<file path="config.mk">
export PLATFORM = ihp-sg13g2
export DESIGN_NAME = sia_wbm
export DESIGN_NICKNAME = d
export VERILOG_FILES = /design/src/rtl/sia_wbm_pkg.sv /design/src/rtl/sia_wbm_watchdog.sv /design/src/rtl/sia_wbm.sv
export SDC_FILE = /design/constraint.sdc
export NUM_CORES = 1
export LEC_CHECK = 0
export BUFFER_PORTS_ARGS = -buffer_cell sg13g2_buf_2
export CELL_PAD_IN_SITES_DETAIL_PLACEMENT = 0
export CELL_PAD_IN_SITES_GLOBAL_PLACEMENT = 1
export CORE_ASPECT_RATIO = 1.1
export CORE_MARGIN = 30
export CORE_UTILIZATION = 44
export CTS_CLUSTER_DIAMETER = 80
export CTS_CLUSTER_SIZE = 5
export DETAILED_ROUTE_END_ITERATION = 6
export PLACE_DENSITY_LB_ADDON = 0.2
export REMOVE_ABC_BUFFERS = 1
export SLEW_MARGIN = 20
export SYNTH_ARGS = -nofsm -noshare
export SYNTH_HDL_FRONTEND = slang
export SYNTH_SLANG_ARGS = --single-unit
</file>
<file path="constraint.sdc">
create_clock -name clk_i -period 1.8 [get_ports clk_i]
set_input_delay 0.09 -clock clk_i [delete_from_list [all_inputs] [get_ports clk_i]]
set_output_delay 0.09 -clock clk_i [all_outputs]
set_load 0.005 [all_outputs]
</file>
<file path="src/rtl/sia_wbm_pkg.sv">
// Shared types for the SIA Wishbone master: SIA register addresses, FSM state encodings,
// the bus-side request record and the ack-acceptance rule.
package sia_wbm_pkg;

  localparam logic [2:0] SIA_ADR_STATUS = 3'd0;
  localparam logic [2:0] SIA_ADR_CONFIG = 3'd1;
  localparam logic [2:0] SIA_ADR_BITS   = 3'd2;
  localparam logic [2:0] SIA_ADR_DATA   = 3'd3;

  typedef enum logic [1:0] {
    SIA_WBM_IDLE     = 2'b00,
    SIA_WBM_STROBE   = 2'b01,
    SIA_WBM_WAIT_ACK = 2'b10,
    SIA_WBM_RESP     = 2'b11
  } sia_wbm_state_e;

  typedef struct packed {
    logic        we;
    logic [2:0]  adr;
    logic [15:0] dat;
    logic [1:0]  sel;
  } sia_wbm_req_t;

  // An ack only counts once the strobe has been (or is being) accepted.
  function automatic logic ack_taken(sia_wbm_state_e st, logic stall, logic ack);
    return ack && ((st == SIA_WBM_STROBE && !stall) || st == SIA_WBM_WAIT_ACK);
  endfunction

endpackage

</file>
<file path="src/rtl/sia_wbm_watchdog.sv">
// Cycle watchdog for sia_wbm: counts enabled cycles from a clear and flags the
// terminal count TIMEOUT-1.
module sia_wbm_watchdog #(
  parameter int unsigned TIMEOUT = 1000
) (
  input  logic clk_i,
  input  logic reset_ni,
  input  logic clear_i,
  input  logic enable_i,
  output logic expired_o
);

  localparam int unsigned CW = (TIMEOUT > 1) ? $clog2(TIMEOUT) : 1;
  localparam logic [CW-1:0] LAST = CW'(TIMEOUT - 1);

  logic [CW-1:0] count;

  always_ff @(posedge clk_i or negedge reset_ni) begin
    if (!reset_ni) begin
      count <= '0;
    end else if (clear_i) begin
      count <= '0;
    end else if (enable_i && !expired_o) begin
      count <= count + 1'b1;
    end
  end

  assign expired_o = enable_i && (count == LAST);

endmodule

</file>
<file path="src/rtl/sia_wbm.sv">
// Single-outstanding Wishbone B.4 pipelined master for the SIA slave port.
// Optional watchdog abort is built when SIA_WBM_TIMEOUT_EN is defined.
//
// state    | meaning
// IDLE     | req_ready_o high, waiting for a command
// STROBE   | cyc/stb high, holding the bus until stall_i drops
// WAIT_ACK | strobe accepted, cyc high, waiting for ack_i
// RESP     | bus released, rsp_valid_o pulses on the following cycle
module sia_wbm
  import sia_wbm_pkg::*;
#(
  parameter int unsigned TIMEOUT = 1000
) (
  input  logic        clk_i,
  input  logic        reset_ni,
  input  logic        req_valid_i,
  output logic        req_ready_o,
  input  logic        req_we_i,
  input  logic [2:0]  req_adr_i,
  input  logic [15:0] req_dat_i,
  input  logic [1:0]  req_sel_i,
  output logic        rsp_valid_o,
  output logic [15:0] rsp_dat_o,
  output logic        rsp_err_o,
  output logic [2:0]  adr_o,
  output logic        we_o,
  output logic        cyc_o,
  output logic        stb_o,
  output logic [15:0] dat_o,
  output logic [1:0]  sel_o,
  input  logic [15:0] dat_i,
  input  logic        ack_i,
  input  logic        stall_i
);

  sia_wbm_state_e state, state_nxt;
  sia_wbm_req_t   bus_q, bus_nxt;
  logic           cyc_nxt, stb_nxt;
  logic [15:0]    rsp_dat_nxt;
  logic           ack_ok;
  logic           abort;

  assign ack_ok = ack_taken(state, stall_i, ack_i);

`ifdef SIA_WBM_TIMEOUT_EN
  logic wd_expired;
  logic err_q;

  sia_wbm_watchdog #(.TIMEOUT(TIMEOUT)) u_watchdog (
    .clk_i     (clk_i),
    .reset_ni  (reset_ni),
    .clear_i   (state == SIA_WBM_IDLE),
    .enable_i  (cyc_o),
    .expired_o (wd_expired)
  );

  // A coincident ack takes priority over the timeout.
  assign abort = wd_expired && !ack_ok &&
                 (state == SIA_WBM_STROBE || state == SIA_WBM_WAIT_ACK);

  always_ff @(posedge clk_i or negedge reset_ni) begin
    if (!reset_ni) begin
      err_q     <= 1'b0;
      rsp_err_o <= 1'b0;
    end else begin
      err_q     <= abort;
      rsp_err_o <= (state == SIA_WBM_RESP) && err_q;
    end
  end
`else
  logic unused_timeout;
  assign unused_timeout = (TIMEOUT == 0);
  assign abort          = 1'b0;
  assign rsp_err_o      = 1'b0;
`endif

  always_comb begin
    state_nxt   = state;
    bus_nxt     = bus_q;
    cyc_nxt     = cyc_o;
    stb_nxt     = stb_o;
    rsp_dat_nxt = rsp_dat_o;
    case (state)
      SIA_WBM_IDLE: begin
        if (req_valid_i) begin
          state_nxt   = SIA_WBM_STROBE;
          bus_nxt.we  = req_we_i;
          bus_nxt.adr = req_adr_i;
          bus_nxt.dat = req_dat_i;
          bus_nxt.sel = req_sel_i;
          cyc_nxt     = 1'b1;
          stb_nxt     = 1'b1;
        end
      end
      SIA_WBM_STROBE: begin
        if (ack_ok) begin
          state_nxt   = SIA_WBM_RESP;
          cyc_nxt     = 1'b0;
          stb_nxt     = 1'b0;
          bus_nxt.we  = 1'b0;
          bus_nxt.sel = 2'b00;
          rsp_dat_nxt = dat_i;
        end else if (abort) begin
          state_nxt   = SIA_WBM_RESP;
          cyc_nxt     = 1'b0;
          stb_nxt     = 1'b0;
          bus_nxt.we  = 1'b0;
          bus_nxt.sel = 2'b00;
          rsp_dat_nxt = 16'h0000;
        end else if (!stall_i) begin
          state_nxt   = SIA_WBM_WAIT_ACK;
          stb_nxt     = 1'b0;
          bus_nxt.we  = 1'b0;
          bus_nxt.sel = 2'b00;
        end
      end
      SIA_WBM_WAIT_ACK: begin
        if (ack_ok) begin
          state_nxt   = SIA_WBM_RESP;
          cyc_nxt     = 1'b0;
          rsp_dat_nxt = dat_i;
        end else if (abort) begin
          state_nxt   = SIA_WBM_RESP;
          cyc_nxt     = 1'b0;
          rsp_dat_nxt = 16'h0000;
        end
      end
      SIA_WBM_RESP: begin
        state_nxt = SIA_WBM_IDLE;
      end
      default: begin
        state_nxt = SIA_WBM_IDLE;
      end
    endcase
  end

  always_ff @(posedge clk_i or negedge reset_ni) begin
    if (!reset_ni) begin
      state       <= SIA_WBM_IDLE;
      bus_q       <= '0;
      cyc_o       <= 1'b0;
      stb_o       <= 1'b0;
      rsp_dat_o   <= 16'h0000;
      rsp_valid_o <= 1'b0;
    end else begin
      state       <= state_nxt;
      bus_q       <= bus_nxt;
      cyc_o       <= cyc_nxt;
      stb_o       <= stb_nxt;
      rsp_dat_o   <= rsp_dat_nxt;
      rsp_valid_o <= (state == SIA_WBM_RESP);
    end
  end

  assign req_ready_o = (state == SIA_WBM_IDLE);
  assign we_o        = bus_q.we;
  assign adr_o       = bus_q.adr;
  assign dat_o       = bus_q.dat;
  assign sel_o       = bus_q.sel;

endmodule

</file>
# Word-level counts from Yosys, hierarchy flattened
# Cells that the tools add are included.
totals:
  output_inout_bits: 43
  latch_bits: 0
  ff_bits: 43
  ram_bits: 0
  mem_bits_ro: 0
  n_memories: 0
classes:
  n_eq_ne: 7
  magnitude_cmp: 0
  add_sub_neg: 0
  n_bitwise: 0
  n_mul: 0
  mux: 17
  n_shift: 0
  reduce_logical: 13
  n_div: 0
op_table:
  columns: ["cell", "count"]
  rows:
  - ["22-bit 2-to-1 mux", 1]
  - ["16-bit 2-to-1 mux", 1]
  - ["2-bit 2-to-1 mux", 6]
  - ["3-bit AND reduction", 3]
  - ["2-bit one-hot mux with 4 select lines", 1]
  - ["1-bit one-hot mux with 2 select lines", 3]
  - ["2-bit equality test (second input constant)", 2]
  - ["1-bit 2-to-1 mux", 4]
  - ["2-bit != test (second input constant)", 2]
  - ["2-bit one-hot mux with 2 select lines", 1]
  - ["2-bit AND reduction", 2]
  - ["2-bit nonzero test", 2]
  - ["3-bit != test (second input constant)", 1]
  - ["2-bit by 1-bit equality test with 1-bit output (second input constant)", 1]
  - ["1-bit logical AND", 2]
  - ["2-bit logical NOT", 1]
  - ["2-bit by 1-bit != test with 1-bit output (second input constant)", 1]
  - ["2-bit OR reduction", 1]
  - ["1-bit logical NOT", 1]
  - ["1-bit logical OR", 1]

# Logic depth before layout (Yosys ltp)
# Gate-level depths: netlist of run 1.
logic_depth:
  depth_word: 6
  ltp_mapped: 6

# Least setup slack after synthesis of run 1
# OpenSTA, ideal clock, no wires.
synth_path:
  path_kind: "register to register"
  from: "register state[1]"
  to: "register rsp_dat_o[0]"
  setup_slack_ns: 0.935
  stages_incl_launch_ff: 6
  n_path_buf: 2
  setup_ns: 0.127
  t_arrival_ns: 0.738
  path_cell_list: "dfrbpq_1 nor2_1 buf_4 buf_8 mux2_1 o21ai_1"
synth_via:
  elab_chain_cells: 5
  elab_cells_between_ends: 7
  classes_between: "eq/ne: 2; reduce/logical: 5"
synth_lines:
  columns: ["item", "line", "text"]
  rows:
  - ["start, declared", "sia_wbm.sv:36", "sia_wbm_state_e state, state_nxt;"]
  - ["start signal, assigned", "sia_wbm.sv:146", "state <= state_nxt;"]
  - ["2-bit by 1-bit equality test with 1-bit output", "sia_wbm_pkg.sv:26, sia_wbm.sv:83", null]
  - ["1-bit logical AND", "sia_wbm_pkg.sv:26", "return ack && ((st == SIA_WBM_STROBE && !stall) || st == SIA_WBM_WAIT_ACK);"]
  - ["1-bit logical OR", "sia_wbm_pkg.sv:26", null]
  - ["1-bit logical AND", "sia_wbm_pkg.sv:26", null]
  - ["2-bit AND reduction (no source line) (*)", null, null]
  - ["end signal, assigned", "sia_wbm.sv:150", "rsp_dat_o <= rsp_dat_nxt;"]
  - ["end, declared", "sia_wbm.sv:23", "output logic [15:0] rsp_dat_o,"]
# Every way passes the cells marked *; elsewhere a longest branch is shown, timed or not.
# A chain may end at the register's enable or synchronous reset.

# Worst setup path in the final report of run 1
layout_path:
  from: "register state[1]"
  to: "register bus_q, in the netlist adr_o[2]"
layout_via:
  elab_chain_cells: 2
layout_lines:
  columns: ["item", "line", "text"]
  rows:
  - ["2-bit logical NOT", "sia_wbm.sv:83", "case (state)"]
  - ["2-bit AND reduction (no source line)", null, null]
  - ["end signal, assigned", "sia_wbm.sv:147", "bus_q <= bus_nxt;"]
  - ["end, declared", "sia_wbm.sv:37", "sia_wbm_req_t bus_q, bus_nxt;"]
# Every way passes these cells.

==> results of run 1 <==
cell families after synthesis:
logic type / share of synthesized area, %
AND/OR/NAND/NOR: 12.26
multiplexers: 15.66
other: 0.1745
buffers and inverters: 8.639
flip-flops: 50.66
AO/OA/AOI/OAI: 12.61
worst max-delay path: stages (launching register included):
cell      delay [ns]
dfrbpq_1        0.24
nor2b_2         0.12
and2_1          0.22
buf_1           0.23
mux2_2          0.22
layout make-up:
cell class                 instances  area [um2]  area share [%]
sequential                        43        2107           42.02
tie                                1       7.258          0.1448
timing repair buffer             108       936.2           18.68
inverter                          22       119.8           2.389
clock buffer                       9       130.6           2.606
clock inverter                     5       27.22          0.5429
multi-input combinational        140        1686           33.62
power breakdown:
part / switching [mW] / total, mW / internal, mW
logic: 0.557 / 1.31 / 0.753
clock network: 0.215 / 0.407 / 0.192
registers: 0.198 / 2.13 / 1.93
total: 0.971 / 3.84 / 2.87
worst max-delay path by stage:
| stage | from | endpoint | slack [ns] | cells past startpoint |
|---|---|---|---|---|
| after global placement | state[1] | rsp_dat_o[3] | 0.66 | 4 |
| after detailed placement | state[1] | dat_o[7] | 0.64 | 4 |
| after floorplan | state[1] | rsp_dat_o[0] | 0.52 | 3 |
| after CTS | state[1] | dat_o[7] | 0.62 | 4 |
| final | state[1] | adr_o[2] | 0.64 | 4 |
| after global routing | state[1] | rsp_dat_o[1] | 0.54 | 4 |
cell usage after synthesis:
cell type and number:
a21o_1 2, a21oi_1 2, a221oi_1 17, a22oi_1 4
and2_1 17, buf_1 3, buf_16 1, buf_2 7
buf_4 1, buf_8 4, dfrbpq_1 43, inv_1 22
mux2_1 26, mux2_2 9, nand2_1 19, nand3b_1 1
nor2_1 2, nor2_2 1, nor2b_1 16, nor2b_2 2
o21ai_1 21, or2_1 1, tielo 1
registers in the layout (all words and copies together), names as in the netlist:
signal       cells
dat_o           16
rsp_dat_o       16
adr_o            3
sel_o            2
state            2
cyc_o            1
rsp_valid_o      1
stb_o            1
we_o             1
cell usage in the layout, fill, tap and decap left out, drive strengths merged:
cell type    n
a21o         2
a21oi        2
a221oi      17
a22oi        4
and2        17
buf        117
dfrbpq      43
inv         27
mux2        35
nand2       19
nand3b       1
nor2         3
nor2b       18
o21ai       21
or2          1
tielo        1
per-layer routing:
metal,up-vias,routed length [um]
Metal5,-,0
Metal4,0,92
Metal3,19,4437
Metal2,763,4539
Metal1,1002,-
==> flow_metrics.env, run 1 <==
export IMPL_firstDrtPassIters=4
export IMPL_path_clk_slew_ns=0.05
export IMPL_hold_viol=0
export IMPL_ys_seq_area_share_pct=50.66
export IMPL_status="completed"
export IMPL_vias_per_cell=5.439
export IMPL_antenna_found_initial=0
export IMPL_grt_pass1_vias=1908
export IMPL_use_metal3_pct=8.635
export IMPL_initial_utilization_pct=45.91
export IMPL_synth_top_area_share_pct=50.66
export IMPL_grt_ovfl_total=0
export IMPL_ys_types=23
export IMPL_post_cts_setup_buffers=0
export IMPL_diodes=0
export IMPL_io_buffers=84
export IMPL_design_area_um2=5013
export IMPL_synth_seq_cells=43
export IMPL_cts_buffers=9
export IMPL_cts_buffer_depth=2
export IMPL_n_fill_cell=520
export IMPL_synth_area_um2=4159
export IMPL_wire_per_inst_um=27.65
export IMPL_placed_area_um2=4855
export IMPL_nets=368
export IMPL_grt_first_pass_wirelength_mm=13.33
export IMPL_hp_class="in2async"
export IMPL_worst_ep_required_time_ns=1.91
export IMPL_slew_headroom_pct=90.37
export IMPL_syn_area_per_cell_um2=18.73
export IMPL_cp_arrival_ns=1.27
export IMPL_r2r_end="adr_o[2]"
export IMPL_routabilityCongestion=0.5639
export IMPL_cp_max_fo=8
export IMPL_min_period_over_period_pct=64.37
export IMPL_critPathKind="reg2reg"
export IMPL_fanout_violations=0
export IMPL_row_count=26
export IMPL_setup_violations=0
export IMPL_drc=0
export IMPL_ioPinCount=86
export IMPL_cts_sinks=43
export IMPL_layout_min_cycle_time_ns=1.159
export IMPL_die_w_um=152.7
export IMPL_finalClockSkew_ns=0.007363
export IMPL_htree_levels=3
export IMPL_taps=0
export IMPL_final_cells=328
export IMPL_maxCapViolations=0
export IMPL_wl_mm=9.070
export IMPL_r2r_cells=4
export IMPL_cts_root_buffer_cell="buf_4"
export IMPL_grt_metal4_usage_pct=0
export IMPL_tightest_slew_ns=0.2415
export IMPL_rsz0062_at_grt="no"
export IMPL_critPathCaptureType="flip-flop"
export IMPL_cts_tree="built"
export IMPL_hold_worst_slack_ns=0.04287
export IMPL_pre_cts_slack_ns=0.6429
export IMPL_cp_start_kind="flip-flop"
export IMPL_fin_ws_ns=0.6413
export IMPL_post_cts_resized=0
export IMPL_dp_hpwl_mm=7.380
export IMPL_design_power_total_mw=3.844
export IMPL_fin_util_pct=55.35
export IMPL_dp_cells=314
export IMPL_worstSkewPairLatency_ns=0.23
export IMPL_grt_util_all_layers_pct=5.004
export IMPL_ant_nets=0
export IMPL_synth_cells=222
export IMPL_r2r_slack_ns=0.64
export IMPL_coreArea_um2=9057
export IMPL_area_growth_syn_to_layout_pct=20.55
export IMPL_fin_setup_tns_ns=0
export IMPL_grt_metal2_usage_pct=11.72
export IMPL_r2r_start="state[1]"
export IMPL_cts_hold_buf=0
export IMPL_max_freq_ghz=0.8630
export IMPL_dieArea_um2=24730
export IMPL_drv_slew=0
export IMPL_yosysTopAreaCell="dfrbpq_1"
export IMPL_busiest_layer="Metal2"
export IMPL_ys_warn_count=1
export IMPL_vdd_ir_drop_max_mv=5.639
export IMPL_power_density_nw_per_um2=766.8
export IMPL_synth_area_leaders="dfrbpq_1 (51%), mux2_1 (11%), a221oi_1 (5.9%)"
export IMPL_p_leak_nw=281.4
export IMPL_drive_gt1_share_pct=32.01
export IMPL_die_y_um=162.0
export IMPL_route_vias_total=1784
export IMPL_first_iter_violations=115
export IMPL_grt_max_degree=9
(Power assumes the default switching activity.)
==> run 2: changes to the inputs <==
Settings changed: CORE_UTILIZATION 44 to 40.
Clock period 1.8 ns to 1.1 ns, I/O delays scaled along.
==> run 2 against run 1 <==
Net effect:
- clock power is 61% higher
- setup slack lost 0.55 ns
- total power is 66% higher
- sequential power up 63%
- sequential share of layout area fell by 0.97 points
- routed wire length grew 2.4%
- count of clock-buffer cells in the layout stayed put
- hold slack worse by 0.024 ns
- non-clock buffer count up 7
- first-iteration DRC count down 32%
- final area up 2.4%
- critical path type unchanged
- critical endpoint is now dat_o[1]
- largest cell class unchanged
- largest power group unchanged
==> flow_metrics.env, run 2 (same netlist as run 1, synthesis figures left out) <==
export IMPL_cts_buffer_depth=2
export IMPL_wl_mm=9.290
export IMPL_grt_max_degree=9
export IMPL_cp_max_fo=8
export IMPL_first_iter_violations=78
export IMPL_die_w_um=157.2
export IMPL_cts_hold_buf=0
export IMPL_firstDrtPassIters=4
export IMPL_dr_wl_metal4_um=30
export IMPL_cp_startpoint="state[1]"
export IMPL_p_leak_nw=343.6
export IMPL_power_density_nw_per_um2=1244
export IMPL_antenna_found_initial=0
export IMPL_worstSkewPairLatency_ns=0.22
export IMPL_layout_min_cycle_time_ns=1.008
export IMPL_grt_ovfl_total=0
export IMPL_cts_buffers=9
export IMPL_io_buffers=84
export IMPL_hold_viol=0
export IMPL_setup_violations=0
export IMPL_r2r_start="state[1]"
export IMPL_taps=0
export IMPL_cts_root_buffer_cell="buf_4"
export IMPL_critPathCaptureType="flip-flop"
export IMPL_routabilityCongestion=0.5418
export IMPL_seqPwrFrac_pct=54.6
export IMPL_row_count=28
export IMPL_path_clk_slew_ns=0.04
export IMPL_vias_per_cell=5.394
export IMPL_coreArea_um2=10260
export IMPL_dr_wl_metal3_mm=4.582
export IMPL_fin_util_pct=50.00
export IMPL_drive_gt1_share_pct=34.93
export IMPL_min_period_over_period_pct=91.63
export IMPL_area_growth_syn_to_layout_pct=23.39
export IMPL_hp_class="in2reg"
export IMPL_die_y_um=166.9
export IMPL_ant_nets=0
export IMPL_grt_pass1_vias=2010
export IMPL_dp_hpwl_mm=7.736
export IMPL_swShare_pct=25.16
export IMPL_maxCapViolations=0
export IMPL_htree_levels=3
export IMPL_nets=375
export IMPL_cts_sinks=43
export IMPL_tightest_slew_ns=0.2111
export IMPL_worstHoldStart="req_adr_i[1]"
export IMPL_route_vias_total=1807
export IMPL_drv_slew=0
export IMPL_power_internal_mw=4.778
export IMPL_vdd_ir_drop_max_mv=9.715
export IMPL_wire_per_inst_um=27.73
export IMPL_placed_area_um2=4971
export IMPL_final_common_cell="buf_2"
export IMPL_finalClockSkew_ns=0.006756
export IMPL_dp_cells=321
export IMPL_dieArea_um2=26250
export IMPL_grt_util_all_layers_pct=4.801
export IMPL_diodes=0
export IMPL_design_area_um2=5131
export IMPL_most_common_layout_cells="buf_2 (90), dfrbpq_1 (43), inv_1 (26), mux2_1 (26), o21ai_1 (21)"
export IMPL_max_freq_ghz=0.9921
export IMPL_drc=0
export IMPL_ioPinCount=86
export IMPL_fin_setup_tns_ns=0
export IMPL_grt_first_pass_wirelength_mm=13.90
export IMPL_cp_arrival_ns=1.12
export IMPL_route_layer_metal2_wl_mm=4.677
export IMPL_cp_start_kind="flip-flop"
export IMPL_comb_power_share_pct=35.1
export IMPL_p_sw_mw=1.607
export IMPL_rsz0062_at_grt="no"
export IMPL_slew_headroom_pct=91.58
export IMPL_power_frac_clock_pct=10.3
export IMPL_worst_ep_required_time_ns=1.21
export IMPL_cts_tree="built"
export IMPL_initial_utilization_pct=40.52
export IMPL_critPathKind="reg2reg"
export IMPL_final_cells=335
export IMPL_fanout_violations=0
export IMPL_status="completed"
[run 2: cell count changes in the layout (fill, tap and decap cells not counted), sizes merged]
cell / previous run / this run
buf: 117 / 124
[run 2: routing by layer]
metal / global-route usage [%] / part of all wire, %
Metal5: 0 / 0
Metal4: 0 / 0.32
Metal3: 8.159 / 49
Metal2: 11.32 / 50
[run 2: worst paths after layout]
path | to | slack [ns] | depth (start not counted)
max | dat_o[1] | 0.09 | 5
min | adr_o[1] | 0.02 | 2
max reg2reg | dat_o[1] | 0.09 | 5
min reg2reg | sel_o[1] | 0.31 | 2
max in group asynchronous | rsp_dat_o[1] | 0.67 | 3
min in group asynchronous | rsp_dat_o[11] | 0.08 | 1
[run 2: layout make-up]
| cell class | instances | area, um2 |
|---|---|---|
| fill | 632 | 5131 |
| sequential | 43 | 2107 |
| multi-input combinational | 140 | 1686 |
| timing repair buffer | 115 | 1052 |
| clock buffer | 9 | 130.6 |
| inverter | 22 | 121.6 |
| clock inverter | 5 | 27.22 |
| tie | 1 | 7.258 |
[run 2: worst max-delay path, cell delays in order, from the launching register on]
cell and delay (ns):
dfrbpq_1 0.21, nor2b_2 0.11, and2_1 0.15, buf_8 0.10
buf_2 0.14, mux2_1 0.18
[run 2: what timing repair did]
item                                    CTS  global route
setup buffers                             0             0
hold endpoints to repair                  0             0
endpoints found under the setup margin    0             8
resized for setup                         0             1
[run 2: power by group through the flow]
| stage | Sequential (mW) | Clock, mW | Combinational, mW |
|---|---|---|---|
| floorplan | 3.48 | 0 | 1.19 |
| global placement | 3.52 | 0 | 2.27 |
| detailed placement | 3.52 | 0 | 2.31 |
| CTS | 3.50 | 0.676 | 2.31 |
| global route | 3.56 | 0.735 | 2.51 |
| finish | 3.48 | 0.656 | 2.24 |
[run 2: metrics by stage]
| stage | hold slack, ns | setup slack (ns) | power (mW) |
|---|---|---|---|
| CTS | 0.009939 | 0.04391 | 6.484 |
| global route | 0.001680 | 0.008891 | 6.804 |
| detailed placement | 0.2451 | 0.04514 | 5.824 |
| global placement | 0.2461 | 0.1170 | 5.794 |
| floorplan | 0.1520 | -0.1759 | 4.672 |
| finish | 0.01928 | 0.09207 | 6.385 |
==> run 3: changes to the inputs <==
--- a/config.mk
+++ b/config.mk
@@ -12,3 +12,3 @@
 export CORE_MARGIN = 30
-export CORE_UTILIZATION = 40
+export CORE_UTILIZATION = 37
 export CTS_CLUSTER_DIAMETER = 80
@@ -16,2 +16,3 @@
 export DETAILED_ROUTE_END_ITERATION = 6
+export MAX_ROUTING_LAYER = Metal4
 export PLACE_DENSITY_LB_ADDON = 0.2
==> constraint.sdc (replaced) <==
create_clock -name clk_i -period 0.9 [get_ports clk_i]
set_input_delay 0.18 -clock clk_i [delete_from_list [all_inputs] [get_ports clk_i]]
set_output_delay 0.18 -clock clk_i [all_outputs]
set_load 0.005 [all_outputs]
==> run 3 against run 2 <==
Net effect:
- the flow now finishes with violations (setup timing)
- combinational power grew 46%
- critical endpoint is now req_ready_o
- sequential cell count is the same
- critical path depth shrank 1
- largest power group unchanged
==> flow_metrics.env, run 3 (same netlist as run 1, synthesis figures left out) <==
export IMPL_status="finished with violations"
export IMPL_violations="setup timing"
export IMPL_setup_violations=1
export IMPL_critPathTopFamily="buffers and inverters"
export IMPL_ioPinCount=86
export IMPL_htree_levels=3
export IMPL_taps=0
export IMPL_finalClockSkew_ns=0.006739
export IMPL_path_clk_slew_ns=0.05
export IMPL_fanout_violations=0
export IMPL_cts_buffers=9
export IMPL_design_power_total_mw=8.359
export IMPL_cts_sinks=43
export IMPL_p_sw_mw=2.103
export IMPL_cp_arrival_ns=0.73
export IMPL_comb_power_share_pct=39.0
export IMPL_worstSkewPairLatency_ns=0.23
export IMPL_cp_max_fo=3
export IMPL_route_layer_metal2_wl_mm=4.747
export IMPL_routabilityCongestion=0.6727
export IMPL_hold_viol=0
export IMPL_die_y_um=171.2
export IMPL_max_stage_delay_ns=0.20
export IMPL_most_common_layout_cells="buf_2 (92), dfrbpq_1 (41), inv_1 (27)"
export IMPL_swShare_pct=25.16
export IMPL_seqPwrFrac_pct=51.0
export IMPL_antenna_found_initial=0
export IMPL_cp_start_kind="flip-flop"
export IMPL_dr_wl_metal3_mm=5.038
export IMPL_grt_util_all_layers_pct=6.755
export IMPL_route_vias_total=1904
export IMPL_layout_min_cycle_time_ns=0.9065
export IMPL_p_leak_nw=381.8
export IMPL_highest_layer="Metal4"
export IMPL_grt_pass1_vias=2018
export IMPL_initial_utilization_pct=37.64
export IMPL_row_count=29
export IMPL_grt_ovfl_total=0
export IMPL_worstPathCellList="buf_8, nor2_2, buf_8, buf_8"
export IMPL_wire_per_inst_um=27.79
export IMPL_power_density_nw_per_um2=1496
export IMPL_crit_buf_inv=3
export IMPL_worst_ep_required_time_ns=0.72
export IMPL_maxCapViolations=0
export IMPL_cts_buffer_depth=2
export IMPL_crit_path_top_delay_cell="dfrbpq_2"
export IMPL_vias_per_cell=5.394
export IMPL_slew_headroom_pct=92.22
export IMPL_crit_top_cell="buf_8"
export IMPL_vdd_ir_drop_max_mv=13.90
export IMPL_nets=393
export IMPL_first_iter_violations=57
export IMPL_fin_ws_ns=-0.006525
export IMPL_critPathKind="reg2out"
export IMPL_firstDrtPassIters=4
export IMPL_cts_tree="built"
export IMPL_fin_util_pct=50.56
export IMPL_drv_slew=0
export IMPL_rsz0062_at_grt="yes"
export IMPL_power_internal_mw=6.256
export IMPL_critPathCaptureType="output port"
export IMPL_wl_mm=9.810
export IMPL_coreArea_um2=11050
export IMPL_max_freq_ghz=1.103
export IMPL_hold_worst_slack_ns=0.1347
export IMPL_power_frac_clock_pct=10.0
export IMPL_io_buffers=84
export IMPL_min_period_over_period_pct=100.7
export IMPL_die_w_um=161.1
export IMPL_grt_max_degree=9
export IMPL_cts_hold_buf=0
export IMPL_dr_wl_metal4_um=24
export IMPL_drive_gt1_share_pct=38.53
export IMPL_diodes=0
export IMPL_cts_root_buffer_cell="buf_4"
export IMPL_final_common_cell="buf_2"
export IMPL_hp_class="in2reg"
export IMPL_dieArea_um2=27580
export IMPL_tightest_slew_ns=0.1950
export IMPL_area_growth_syn_to_layout_pct=34.34
export IMPL_ant_nets=0
export IMPL_grt_first_pass_wirelength_mm=14.43
export IMPL_dp_hpwl_mm=8.027
export IMPL_drc=0
export IMPL_n_fill_cell=639
## run 3: cell types whose count changed in the layout (fill, tap and decap cells not counted), moves of 2 or more
| cell | previous run | this run |
|---|---|---|
| buf_16 | 0 | 2 |
| buf_2 | 90 | 92 |
| buf_4 | 12 | 9 |
| buf_8 | 2 | 18 |
| dfrbpq_1 | 43 | 41 |
| dfrbpq_2 | 0 | 2 |
## run 3: layout make-up
type | count | area, um2 | share of cell area [%]
inverters | 22 | 119.8 | 2.144
repair buffers | 133 | 1502 | 26.89
flip-flops and latches | 43 | 2110 | 37.77
clock inverters | 5 | 27.22 | 0.4872
multi-input cells | 140 | 1689 | 30.24
clock buffers | 9 | 130.6 | 2.338
tie cells | 1 | 7.258 | 0.1299
## run 3: worst paths after layout
| check | end | cells past startpoint | start | slack (ns) |
|---|---|---|---|---|
| max in group asynchronous | dat_o[6] | 3 | reset_ni | 0.47 |
| hold / removal | adr_o[1] | 2 | req_adr_i[1] | 0.13 |
| hold reg to reg | sel_o[1] | 2 | sel_o[1] | 0.30 |
| setup / recovery | req_ready_o | 4 | state[1] | -0.007 |
| min in group asynchronous | adr_o[0] | 1 | reset_ni | 0.14 |
| setup reg to reg | rsp_dat_o[6] | 6 | state[1] | 0.01 |
## run 3: layer usage
metal / vias to the layer above / GRT usage (%)
Metal4: 0 / 0
Metal5: - / -
Metal2: 835 / 11.07
Metal3: 10 / 8.604
Metal1: 1059 / -
## run 3: power by group through the flow
stage                     Combinational [mW]  Clock (mW)  Sequential, mW
after floorplan                         1.45           0            4.26
after global placement                  3.09           0            4.28
after detailed placement                3.13           0            4.28
after CTS                               3.26       0.850            4.27
after global routing                    3.57       0.922            4.36
final                                   3.26       0.832            4.27
## run 3: through the flow
step,cell area [um2],setup slack [ns],instances,TNS (ns)
floorplan,3919,-0.3759,206,-13.51
global placement,5282,-0.05852,331,-0.5749
detailed placement,5282,-0.08723,331,-0.7804
CTS,5518,-0.02785,349,-0.02785
global route,5587,-0.07394,353,-0.7183
finish,5587,-0.006525,353,-0.006525
## run 3: what timing repair did
| item | in CTS | in global routing |
|---|---|---|
| resized for setup | 6 | 4 |
| gates cloned | 0 | 0 |
| endpoints found under the setup margin | 9 | 33 |
| pin swaps | 1 | 9 |
| setup buffers | 4 | 4 |
